<file path="config.mk">
export PLATFORM = asap7
export DESIGN_NAME = pseudorandom_multi_flat
export DESIGN_NICKNAME = d
export VERILOG_FILES = /design/src/rtl/pseudorandom_multi_if.sv /design/src/rtl/pseudorandom_multi.sv /design/src/flat_wrapper.sv
export SDC_FILE = /design/constraint.sdc
export NUM_CORES = 1
export LEC_CHECK = 0
export BUFFER_PORTS_ARGS = -buffer_cell BUFx2_ASAP7_75t_R
export CORE_MARGIN = 1
export CORE_UTILIZATION = 28
export CORNER = TC
export DETAILED_ROUTE_END_ITERATION = 8
export HOLD_SLACK_MARGIN = 2.0
export PLACE_DENSITY = 0.46
export SLEW_MARGIN = 0
export SYNTH_ARGS = -nofsm -noshare
export SYNTH_HDL_FRONTEND = slang
export SYNTH_SLANG_ARGS = --single-unit
</file>
<file path="constraint.sdc">
# times in ps, capacitances in fF
create_clock -name wb_clk_i -period 1764 [get_ports wb_clk_i]
set_input_delay 264.6 -clock wb_clk_i [delete_from_list [all_inputs] [get_ports wb_clk_i]]
set_output_delay 264.6 -clock wb_clk_i [all_outputs]
set_load 1 [all_outputs]
</file>
<file path="src/rtl/pseudorandom_multi_if.sv">
// rtl/pseudorandom_multi_if.sv - Wishbone classic slave bus bundle for pseudorandom_multi
interface pseudorandom_multi_if;
    logic        wbs_stb_i;
    logic        wbs_cyc_i;
    logic        wbs_we_i;
    logic [3:0]  wbs_sel_i;
    logic [31:0] wbs_adr_i;
    logic [31:0] wbs_dat_i;
    logic        wbs_ack_o;
    logic [31:0] wbs_dat_o;

    modport master (
        output wbs_stb_i, wbs_cyc_i, wbs_we_i, wbs_sel_i, wbs_adr_i, wbs_dat_i,
        input  wbs_ack_o, wbs_dat_o
    );

    modport slave (
        input  wbs_stb_i, wbs_cyc_i, wbs_we_i, wbs_sel_i, wbs_adr_i, wbs_dat_i,
        output wbs_ack_o, wbs_dat_o
    );
endinterface

</file>
<file path="src/rtl/pseudorandom_multi.sv">
// rtl/pseudorandom_multi.sv - multi-channel Galois LFSR bank with a Wishbone register file
module pseudorandom_multi #(
    parameter int          NB_CHAN      = 4,
    parameter int          WIDTH        = 32,
    parameter logic [31:0] DEFAULT_TAPS = 32'h80200003,
    parameter logic [31:0] DEFAULT_SEED = 32'h00000001
) (
    input  logic                     wb_clk_i,
    input  logic                     wb_rst_i,
    pseudorandom_multi_if.slave      wbs,
    output logic [NB_CHAN*WIDTH-1:0] rnd_o,
    output logic [NB_CHAN-1:0]       rnd_upd_o
);
    typedef enum logic [1:0] {
        MODE_STOP = 2'd0,
        MODE_FREE = 2'd1,
        MODE_READ = 2'd2,
        MODE_RSVD = 2'd3
    } mode_t;

    localparam logic [WIDTH-1:0] L_TAPS = DEFAULT_TAPS[WIDTH-1:0];
    localparam logic [WIDTH-1:0] L_SEED = DEFAULT_SEED[WIDTH-1:0];

    logic        r_ack;
    logic [31:0] r_dat;

    logic        w_req;
    logic        w_wr;
    logic        w_rd;
    logic [2:0]  w_chan;
    logic [1:0]  w_reg;
    logic [31:0] w_rdata;
    logic        w_unused_bits;

    logic [1:0]       w_mode  [NB_CHAN];
    logic [WIDTH-1:0] w_taps  [NB_CHAN];
    logic [WIDTH-1:0] w_state [NB_CHAN];

    // A request is only taken while ack is low, so acks can never be back-to-back.
    assign w_req  = wbs.wbs_stb_i & wbs.wbs_cyc_i & ~r_ack;
    assign w_wr   = w_req & wbs.wbs_we_i & (wbs.wbs_sel_i == 4'hF);
    assign w_rd   = w_req & ~wbs.wbs_we_i;
    assign w_chan = wbs.wbs_adr_i[6:4];
    assign w_reg  = wbs.wbs_adr_i[3:2];

    assign w_unused_bits = ^{wbs.wbs_adr_i[31:7], wbs.wbs_adr_i[1:0], wbs.wbs_dat_i};

    always_comb begin
        w_rdata = '0;
        for (int c = 0; c < NB_CHAN; c++) begin
            if (w_chan == 3'(c)) begin
                case (w_reg)
                    2'd0:    w_rdata = {30'd0, w_mode[c]};
                    2'd1:    w_rdata = 32'(w_taps[c]);
                    2'd3:    w_rdata = 32'(w_state[c]);
                    default: w_rdata = '0;
                endcase
            end
        end
    end

    always_ff @(posedge wb_clk_i or posedge wb_rst_i) begin
        if (wb_rst_i) begin
            r_ack <= 1'b0;
            r_dat <= '0;
        end else if (w_req) begin
            r_ack <= 1'b1;
            r_dat <= wbs.wbs_we_i ? 32'd0 : w_rdata;
        end else begin
            r_ack <= 1'b0;
            r_dat <= '0;
        end
    end

    assign wbs.wbs_ack_o = r_ack;
    assign wbs.wbs_dat_o = r_dat;

    for (genvar c = 0; c < NB_CHAN; c++) begin : g_chan
        mode_t            r_mode;
        logic [WIDTH-1:0] r_taps;
        logic [WIDTH-1:0] r_state;
        logic             r_upd;

        logic             w_hit;
        logic             w_ctrl_wr;
        logic             w_taps_wr;
        logic             w_seed_wr;
        logic             w_step;
        logic [WIDTH-1:0] w_seed;
        logic [WIDTH-1:0] w_next;

        assign w_hit     = (w_chan == 3'(c));
        assign w_ctrl_wr = w_wr & w_hit & (w_reg == 2'd0);
        assign w_taps_wr = w_wr & w_hit & (w_reg == 2'd1);
        assign w_seed_wr = w_wr & w_hit & (w_reg == 2'd2);
        // READ mode steps on the same edge that latches the pre-step value into r_dat.
        assign w_step    = (r_mode == MODE_FREE) |
                           ((r_mode == MODE_READ) & w_rd & w_hit & (w_reg == 2'd3));
        assign w_seed    = wbs.wbs_dat_i[WIDTH-1:0];
        assign w_next    = (r_state >> 1) ^ (r_state[0] ? r_taps : '0);

        always_ff @(posedge wb_clk_i or posedge wb_rst_i) begin
            if (wb_rst_i) begin
                r_mode  <= MODE_STOP;
                r_taps  <= L_TAPS;
                r_state <= L_SEED;
                r_upd   <= 1'b0;
            end else begin
                if (w_ctrl_wr) begin
                    r_mode <= mode_t'(wbs.wbs_dat_i[1:0]);
                end
                if (w_taps_wr) begin
                    r_taps <= w_seed;
                end
                if (w_seed_wr) begin
                    r_state <= (w_seed == '0) ? WIDTH'(1) : w_seed;
                end else if (w_step) begin
                    r_state <= w_next;
                end
                r_upd <= w_seed_wr | w_step;
            end
        end

        assign w_mode[c]                 = r_mode;
        assign w_taps[c]                 = r_taps;
        assign w_state[c]                = r_state;
        assign rnd_o[c*WIDTH +: WIDTH]   = r_state;
        assign rnd_upd_o[c]              = r_upd;
    end
endmodule
</file>
<file path="src/flat_wrapper.sv">
// flat-port wrapper written by rule: the top's interface ports become plain ports
module pseudorandom_multi_flat 
#(
    parameter int          NB_CHAN      = 4,
    parameter int          WIDTH        = 32,
    parameter logic [31:0] DEFAULT_TAPS = 32'h80200003,
    parameter logic [31:0] DEFAULT_SEED = 32'h00000001
)
  (wb_clk_i, wb_rst_i, rnd_o, rnd_upd_o, wbs_wbs_stb_i, wbs_wbs_cyc_i, wbs_wbs_we_i, wbs_wbs_sel_i, wbs_wbs_adr_i, wbs_wbs_dat_i, wbs_wbs_ack_o, wbs_wbs_dat_o);
  pseudorandom_multi_if wbs_i ();
  input  logic wb_clk_i;
  input  logic wb_rst_i;
  output logic [NB_CHAN*WIDTH-1:0] rnd_o;
  output logic [NB_CHAN-1:0] rnd_upd_o;
  input wire logic [$bits(wbs_i.wbs_stb_i)-1:0] wbs_wbs_stb_i;
  input wire logic [$bits(wbs_i.wbs_cyc_i)-1:0] wbs_wbs_cyc_i;
  input wire logic [$bits(wbs_i.wbs_we_i)-1:0] wbs_wbs_we_i;
  input wire logic [$bits(wbs_i.wbs_sel_i)-1:0] wbs_wbs_sel_i;
  input wire logic [$bits(wbs_i.wbs_adr_i)-1:0] wbs_wbs_adr_i;
  input wire logic [$bits(wbs_i.wbs_dat_i)-1:0] wbs_wbs_dat_i;
  output wire logic [$bits(wbs_i.wbs_ack_o)-1:0] wbs_wbs_ack_o;
  output wire logic [$bits(wbs_i.wbs_dat_o)-1:0] wbs_wbs_dat_o;
  assign wbs_i.wbs_stb_i = wbs_wbs_stb_i;
  assign wbs_i.wbs_cyc_i = wbs_wbs_cyc_i;
  assign wbs_i.wbs_we_i = wbs_wbs_we_i;
  assign wbs_i.wbs_sel_i = wbs_wbs_sel_i;
  assign wbs_i.wbs_adr_i = wbs_wbs_adr_i;
  assign wbs_i.wbs_dat_i = wbs_wbs_dat_i;
  assign wbs_wbs_ack_o = wbs_i.wbs_ack_o;
  assign wbs_wbs_dat_o = wbs_i.wbs_dat_o;
  pseudorandom_multi #(.NB_CHAN(NB_CHAN), .WIDTH(WIDTH), .DEFAULT_TAPS(DEFAULT_TAPS), .DEFAULT_SEED(DEFAULT_SEED)) u_core (.wb_clk_i(wb_clk_i), .wb_rst_i(wb_rst_i), .wbs(wbs_i), .rnd_o(rnd_o), .rnd_upd_o(rnd_upd_o));
endmodule
</file>
==> results of run 1 <==
==> metrics by stage <==
stage / util (%) / cells / hold WS [ps] / power, mW / worst slack [ps]
final: 31.5 / 2763 / 68.5 / 0.595 / 1061
after global routing: 31.5 / 2763 / 74.1 / 0.615 / 1051
after global placement: 30.6 / 2727 / 70.0 / 0.422 / 994
after detailed placement: 30.6 / 2727 / 69.7 / 0.423 / 989
after CTS: 31.5 / 2763 / 69.3 / 0.598 / 1086
after floorplan: - / 2412 / 66.2 / 0.370 / 325
==> report_power, final <==
part	leakage (nW)	internal (mW)	switching, mW	total (mW)
sequential	51.4	0.184	0.0252	0.209
clock	12.9	0.0951	0.0814	0.177
combinational	189	0.113	0.0962	0.209
total	253	0.392	0.203	0.595
==> area by class of cell <==
cell class,count,area (um2)
clock buffers,30,7.89
tie cells,301,13.2
repair buffers,250,19.0
clock inverters,6,0.758
flip-flops and latches,301,114
well taps,293,8.54
multi-input cells,1366,143
fillers,4962,689
inverters,216,9.55
==> critical path, stage by stage <==
cell    delay [ps]
BUFx3           48
AND4x1          40
BUFx3           44
BUFx3           86
AND3x2          45
BUFx3           50
NOR2x1          48
BUFx3           48
OA21x2          41
==> worst min-delay path by stage <==
| stage | from | to | cells after the start |
|---|---|---|---|
| final | u_core.g_chan[3].r_state[31]$_DFFE_PP0P_ | u_core.g_chan[3].r_state[31]$_DFFE_PP0P_ | 1 |
| after global routing | u_core.g_chan[3].r_state[31]$_DFFE_PP0P_ | u_core.g_chan[3].r_state[31]$_DFFE_PP0P_ | 1 |
| after CTS | u_core.g_chan[3].r_state[31]$_DFFE_PP0P_ | u_core.g_chan[3].r_state[31]$_DFFE_PP0P_ | 1 |
| after detailed placement | u_core.g_chan[3].r_state[31]$_DFFE_PP0P_ | u_core.g_chan[3].r_state[31]$_DFFE_PP0P_ | 1 |
| after floorplan | u_core.g_chan[1].r_state[31]$_DFFE_PP0P_ | u_core.g_chan[1].r_state[31]$_DFFE_PP0P_ | 1 |
| after global placement | u_core.g_chan[3].r_state[31]$_DFFE_PP0P_ | u_core.g_chan[3].r_state[31]$_DFFE_PP0P_ | 1 |
==> sequential cells by signal, indices dropped and copies added, names as in the netlist <==
register / count
u_core.wbs.wbs_dat_o: 32
u_core.g_chan.r_taps: 128
u_core.g_chan.r_mode: 8
u_core.g_chan.r_state: 128
u_core.g_chan.r_upd: 4
u_core.wbs.wbs_ack_o: 1
==> logic make-up after synthesis <==
group | after synthesis
other cells | 1
compound gates | 636
flops | 301
simple gates | 607
buf+inv | 444
xor+xnor | 123
==> layer usage <==
layer	share of wire, %	global-route usage (%)	vias to the layer above
M7	0	0	-
M6	0	0	0
M5	2.5	1.78	2
M4	10	3.26	188
M3	47	20.1	1530
M2	40	24.6	13700
M1	-	-	7630
==> layout by cell type (no fill, tap or decap), types with 51 or more instances in the layout <==
cell type      n
DFFASRHQNx1  301
TIEHIx1      301
OA21x2       279
INVx1        213
BUFx2        210
AO21x1       191
NOR2x1       163
NAND2x1      147
AND4x1       132
OR3x1        130
XNOR2x2      123
AO32x1        65
OAI22x1       51
==> impl_metrics.py, run 1 <==
metrics = {
    "power": {
        "p_leak_nw": 253,
        "powerDensity_nw_per_um2": 1880,
        "vdd_drop_max_uv": 613,
    },
    "synthesis": {
        "yosys_most_used_dff": "DFFASRHQNx1",
        "synthSimpleGateAreaFrac_pct": 19.6,
        "ys_types": 33,
        "synth_comb_area_leader": "compound AO/OA/AOI/OAI gates",
        "synthAdderAreaFrac_pct": 0,
        "synth_seq_cells": 301,
        "yosysMostFrequentCell": "DFFASRHQNx1",
        "synth_xor_area_share_pct": 6.94,
        "synth_area_per_cell_um2": 0.135,
        "synth_commonest_cells": "301 x DFFASRHQNx1, 279 x OA21x2, 214 x INVx1, 191 x AO21x1, 191 x BUFx2",
        "syn_inst": 2112,
        "netlist.top_cell.by_area": "DFFASRHQNx1",
        "synth_compound_area_share_pct": 23.8,
        "async_flop_share_pct": 100,
        "synth_area_leaders": "DFFASRHQNx1 40%, OA21x2 10%, XNOR2x2 6.9%",
        "synth_top_cell_area_share_pct": 40.1,
        "netlist_area_um2": 284,
        "yosys_warnings": 1,
        "synth-seq-area-share_pct": 40.1,
    },
    "timing": {
        "rsz0062_at_grt": "no",
        "clock_skew_ps": 9.72,
        "tightest_slew_ps": 259,
        "relSlewSlack_pct": 19.2,
        "period_minus_slack_ps": 703,
        "finalSetupViolations": 0,
        "hold_viol_final": 0,
        "drv_slew": 0,
        "fin_crit_sh_pct": 39.9,
        "fmax_mhz": 1420,
        "finalSetupTns_ps": 0,
    },
    "detailed_routing": {
        "first_pass_iters": 4,
        "final_antenna_net_count": 0,
        "num_vias": 23100,
        "dr.first_iter.drc_count": 555,
        "routedLengthm2_um": 4030,
        "wl_m4_um": 1050,
        "drc": 0,
        "m3_length_um": 4760,
        "wl_um": 10100,
        "wire_per_inst_um": 3.65,
        "via_per_inst": 8.35,
    },
    "worst_setup_path": {
        "r2r-end": "u_core.g_chan[2].r_state[26]$_DFFE_PP0P_",
        "cp-startpoint": "wbs_wbs_adr_i[3]",
        "required_ps": 1844,
        "crit_type": "in -> reg",
        "worstSetupEndpointType": "flop",
        "crit_end": "u_core.g_chan[2].r_state[26]$_DFFE_PP0P_",
        "r2r_cells": 8,
        "cp_max_fo": 57,
        "cp-start-kind": "input pin",
        "worstPathArrival_ps": 783,
        "worstReg2RegStart": "u_core.wbs.wbs_ack_o$_DFF_PP0_",
        "regToRegSetupSlack_ps": 1183,
    },
    "placed_design": {
        "port_buffers": 210,
        "placed_cell_area_um2": 307,
        "post-dp-hpwl_um": 6580,
        "place.gp.congestion": 0.575,
    },
    "clock_tree": {
        "ctsResizeCount": 0,
        "cts.path.max_buffers": 3,
        "cts_setup_buffers": 0,
        "cts_tree": "done",
        "h-tree-depth": 1,
        "clkSlewWorstSetupHoldPaths_ps": 18,
        "cts_made_buffers": 20,
        "cts_hold_buffers": 0,
        "numClockSinks": 301,
        "root_buffer": "BUFx8",
        "clk_latency_ps": 95,
    },
    "floorplanning": {
        "rows": 117,
        "initial_core_util_pct": 28.3,
        "io_pins": 238,
        "core-area_um2": 1000,
        "die_h_um": 33.9,
        "die-area_um2": 1150,
        "die_x_um": 33.9,
    },
    "final_layout": {
        "syn2layout_area_growth_pct": 11.1,
        "final_cell_area_um2": 316,
        "layout-drive-gt1-share_pct": 29.6,
        "antenna_cells": 0,
        "nNetsFinal": 2529,
    },
    "global_routing": {
        "grt_pass1_vias": 19700,
        "grt_first_pass_wirelength_um": 14000,
        "grt_max_degree": 116,
        "grtUsageTotal_pct": 10.2,
        "overflow": 0,
    },
    "flow_run": {
        "cap_violations": 0,
    },
    "run_status": {
        "status": "complete, no violations",
    },
    "min_path": {
        "hold_class": "reg -> reg",
    },
}
No activity file was read; power rests on OpenSTA's default activity.
==> run 2, diff against run 1 <==
--- a/config.mk
+++ b/config.mk
@@ -5,13 +5,14 @@
 export SDC_FILE = /design/constraint.sdc
 export NUM_CORES = 1
 export LEC_CHECK = 0
+export ABC_AREA = 1
 export BUFFER_PORTS_ARGS = -buffer_cell BUFx2_ASAP7_75t_R
 export CORE_MARGIN = 1
 export CORE_UTILIZATION = 28
 export CORNER = TC
 export DETAILED_ROUTE_END_ITERATION = 8
 export HOLD_SLACK_MARGIN = 2.0
-export PLACE_DENSITY = 0.46
+export PLACE_DENSITY = 0.48
 export SLEW_MARGIN = 0
 export SYNTH_ARGS = -nofsm -noshare
 export SYNTH_HDL_FRONTEND = slang
==> constraint.sdc (replaced) <==
# times in ps, capacitances in fF
create_clock -name wb_clk_i -period 601 [get_ports wb_clk_i]
set_input_delay 90.15 -clock wb_clk_i [delete_from_list [all_inputs] [get_ports wb_clk_i]]
set_output_delay 90.15 -clock wb_clk_i [all_outputs]
set_load 1 [all_outputs]
==> impl_metrics.py, run 2 <==
metrics = {
    "detailed_routing": {
        "wire_per_inst_um": 3.20,
        "dr.first_iter.drc_count": 423,
        "first_pass_iters": 5,
        "wl_um": 9290,
        "wl_m4_um": 812,
        "via_per_inst": 7.57,
        "num_vias": 22000,
        "final_antenna_net_count": 0,
        "routedLengthm2_um": 3860,
        "m3_length_um": 4460,
        "drc": 0,
    },
    "worst_setup_path": {
        "regToRegSetupSlack_ps": 180,
        "worstPathArrival_ps": 494,
        "cp_max_fo": 33,
        "crit_slowest_cell": "BUFx3",
        "cp-start-kind": "flop",
        "crit_chain": "NAND3x2 -> INVx3 -> NAND3x2 -> BUFx3 -> OAI21x1 -> BUFx3 -> OAI21x1 -> NAND2x1",
        "worstSetupEndpointType": "flop",
        "crit_type": "reg -> reg",
        "worstReg2RegStart": "u_core.wbs.wbs_ack_o$_DFF_PP0_",
        "max_stage_delay_ps": 75,
        "required_ps": 675,
        "cp-startpoint": "u_core.wbs.wbs_ack_o$_DFF_PP0_",
        "r2r_cells": 8,
        "crit_end": "u_core.g_chan[0].r_state[13]$_DFFE_PP0P_",
        "r2r-end": "u_core.g_chan[0].r_state[13]$_DFFE_PP0P_",
    },
    "power": {
        "switchingPower_uw": 540,
        "cell_internal_pwr_mw": 1.02,
        "power_mw": 1.56,
        "comb_power_share_pct": 30.1,
        "p_leak_nw": 260,
        "clock_power_share_pct": 31.6,
        "vdd_drop_max_uv": 1910,
        "powerDensity_nw_per_um2": 4690,
        "pwr-share-seq_pct": 38.3,
        "sw_frac_of_total_pct": 34.6,
    },
    "timing": {
        "relSlewSlack_pct": 1.65,
        "finalSetupViolations": 0,
        "finalSetupTns_ps": 0,
        "whs_ps": 21.0,
        "clock_skew_ps": 10.1,
        "drv_slew": 0,
        "fmax_mhz": 2380,
        "layout_setup_ws_ps": 180,
        "tightest_slew_ps": 315,
        "rsz0062_at_grt": "no",
        "fin_crit_sh_pct": 70.0,
        "period_minus_slack_ps": 421,
        "hold_viol_final": 0,
    },
    "final_layout": {
        "layout_commonest_cell": "NOR2x1",
        "final_core_util_pct": 32.0,
        "nNetsFinal": 2667,
        "mostFrequentLayoutCells": "485 x NOR2x1, 301 x DFFASRHQNx1, 301 x TIEHIx1",
        "fill_cells": 5005,
        "syn2layout_area_growth_pct": 13.0,
        "stdcell_count": 2903,
        "antenna_cells": 0,
        "final_cell_area_um2": 333,
        "layout-drive-gt1-share_pct": 17.8,
    },
    "clock_tree": {
        "ctsResizeCount": 0,
        "numClockSinks": 301,
        "h-tree-depth": 1,
        "cts_setup_buffers": 0,
        "cts.path.max_buffers": 3,
        "root_buffer": "BUFx8",
        "cts_made_buffers": 20,
        "clkSlewWorstSetupHoldPaths_ps": 17,
        "cts_hold_buffers": 0,
        "clk_latency_ps": 96,
        "cts_tree": "done",
    },
    "synthesis": {
        "synth_xor_area_share_pct": 6.75,
        "yosys_most_used_dff": "DFFASRHQNx1",
        "ys_types": 31,
        "yosys_warnings": 1,
        "syn_inst": 2179,
        "synth_comb_area_leader": "simple AND/OR/NAND/NOR gates",
        "synth_compound_area_share_pct": 20.8,
        "synth_commonest_cells": "485 x NOR2x1, 301 x DFFASRHQNx1, 235 x INVx1, 171 x AO21x1, 157 x NAND2x1",
        "async_flop_share_pct": 100,
        "synth-seq-area-share_pct": 38.7,
        "yosysMostFrequentCell": "NOR2x1",
        "synth_seq_cells": 301,
        "synthSimpleGateAreaFrac_pct": 25.8,
        "synth_area_leaders": "DFFASRHQNx1 39%, NOR2x1 14%, XOR2x2 6.7%",
        "synth_top_cell_area_share_pct": 38.7,
        "synthAdderAreaFrac_pct": 0,
        "netlist.top_cell.by_area": "DFFASRHQNx1",
        "synth_area_per_cell_um2": 0.135,
        "netlist_area_um2": 295,
    },
    "placed_design": {
        "place_inst": 2869,
        "place.gp.congestion": 0.557,
        "post-dp-hpwl_um": 6280,
        "placed_cell_area_um2": 325,
        "pre_cts_ws_ps": 126,
        "port_buffers": 210,
    },
    "global_routing": {
        "grt_pass1_vias": 18800,
        "grt_max_degree": 110,
        "grtUsageTotal_pct": 9.12,
        "overflow": 0,
        "grt_first_pass_wirelength_um": 13000,
    },
    "flow_run": {
        "cap_violations": 0,
    },
    "floorplanning": {
        "rows": 119,
        "core-area_um2": 1040,
        "io_pins": 238,
        "die_h_um": 34.4,
        "initial_core_util_pct": 28.3,
        "die_x_um": 34.4,
        "die-area_um2": 1190,
    },
    "min_path": {
        "hold_class": "in -> async",
    },
    "run_status": {
        "status": "complete, no violations",
    },
}
run 2: power groups by stage:
stage          combinational (mW)  sequential (mW)  clock (mW)
2_1_floorplan               0.369            0.597           0
3_3_place_gp                0.471            0.611           0
3_5_place_dp                0.473            0.611           0
4_1_cts                     0.474            0.599       0.502
5_1_grt                     0.496            0.603       0.519
6_report                    0.470            0.599       0.493
run 2: final cells by class:
type                       instances  area [um2]  area share, %
tap                              298        8.69           2.61
inverter                         239        10.6           3.19
timing repair buffer             259        21.2           6.35
sequential                       301         114           34.3
multi-input combinational       1472         157           47.2
clock buffer                      30        7.48           2.25
clock inverter                     3       0.598          0.179
tie                              301        13.2           3.95
run 2: layer usage:
| metal | GRT usage [%] | part of all wire, % | up-vias |
|---|---|---|---|
| M4 | 1.97 | 8.7 | 162 |
| M3 | 18.3 | 48 | 1374 |
| M5 | 1.05 | 1.7 | 0 |
| M7 | 0 | 0 | - |
| M1 | - | - | 7544 |
| M2 | 23.1 | 42 | 12900 |
| M6 | 0 | 0 | 0 |
run 2: critical path: cells and delay by family, from the launching register on:
family / cells / cell delay [ps]
compound gates: 2 / 63
buf+inv: 3 / 157
flops: 1 / 73
simple gates: 3 / 63
run 2: kinds of logic (layout without fill, tap and decap cells):
kind of cell	count (synthesis)	in the layout
simple gates	816	816
compound gates	532	532
buf+inv	405	531
other cells	1	301
xor+xnor	124	124
flops	301	301
run 2: worst min-delay path by stage:
stage,start,cells after the start,end,slack (ps)
floorplan,u_core.g_chan[3].r_mode[1]$_DFFE_PP0P_,2,u_core.g_chan[3].r_mode[1]$_DFFE_PP0P_,74
global placement,u_core.g_chan[0].r_taps[31]$_DFFE_PP1P_,2,u_core.g_chan[0].r_taps[31]$_DFFE_PP1P_,77
detailed placement,u_core.g_chan[1].r_taps[31]$_DFFE_PP1P_,2,u_core.g_chan[1].r_taps[31]$_DFFE_PP1P_,77
CTS,wb_rst_i,2,u_core.wbs.wbs_dat_o[14]$_DFF_PP0_,2
global route,wb_rst_i,3,u_core.wbs.wbs_dat_o[14]$_DFF_PP0_,18
finish,wb_rst_i,3,u_core.wbs.wbs_dat_o[14]$_DFF_PP0_,21
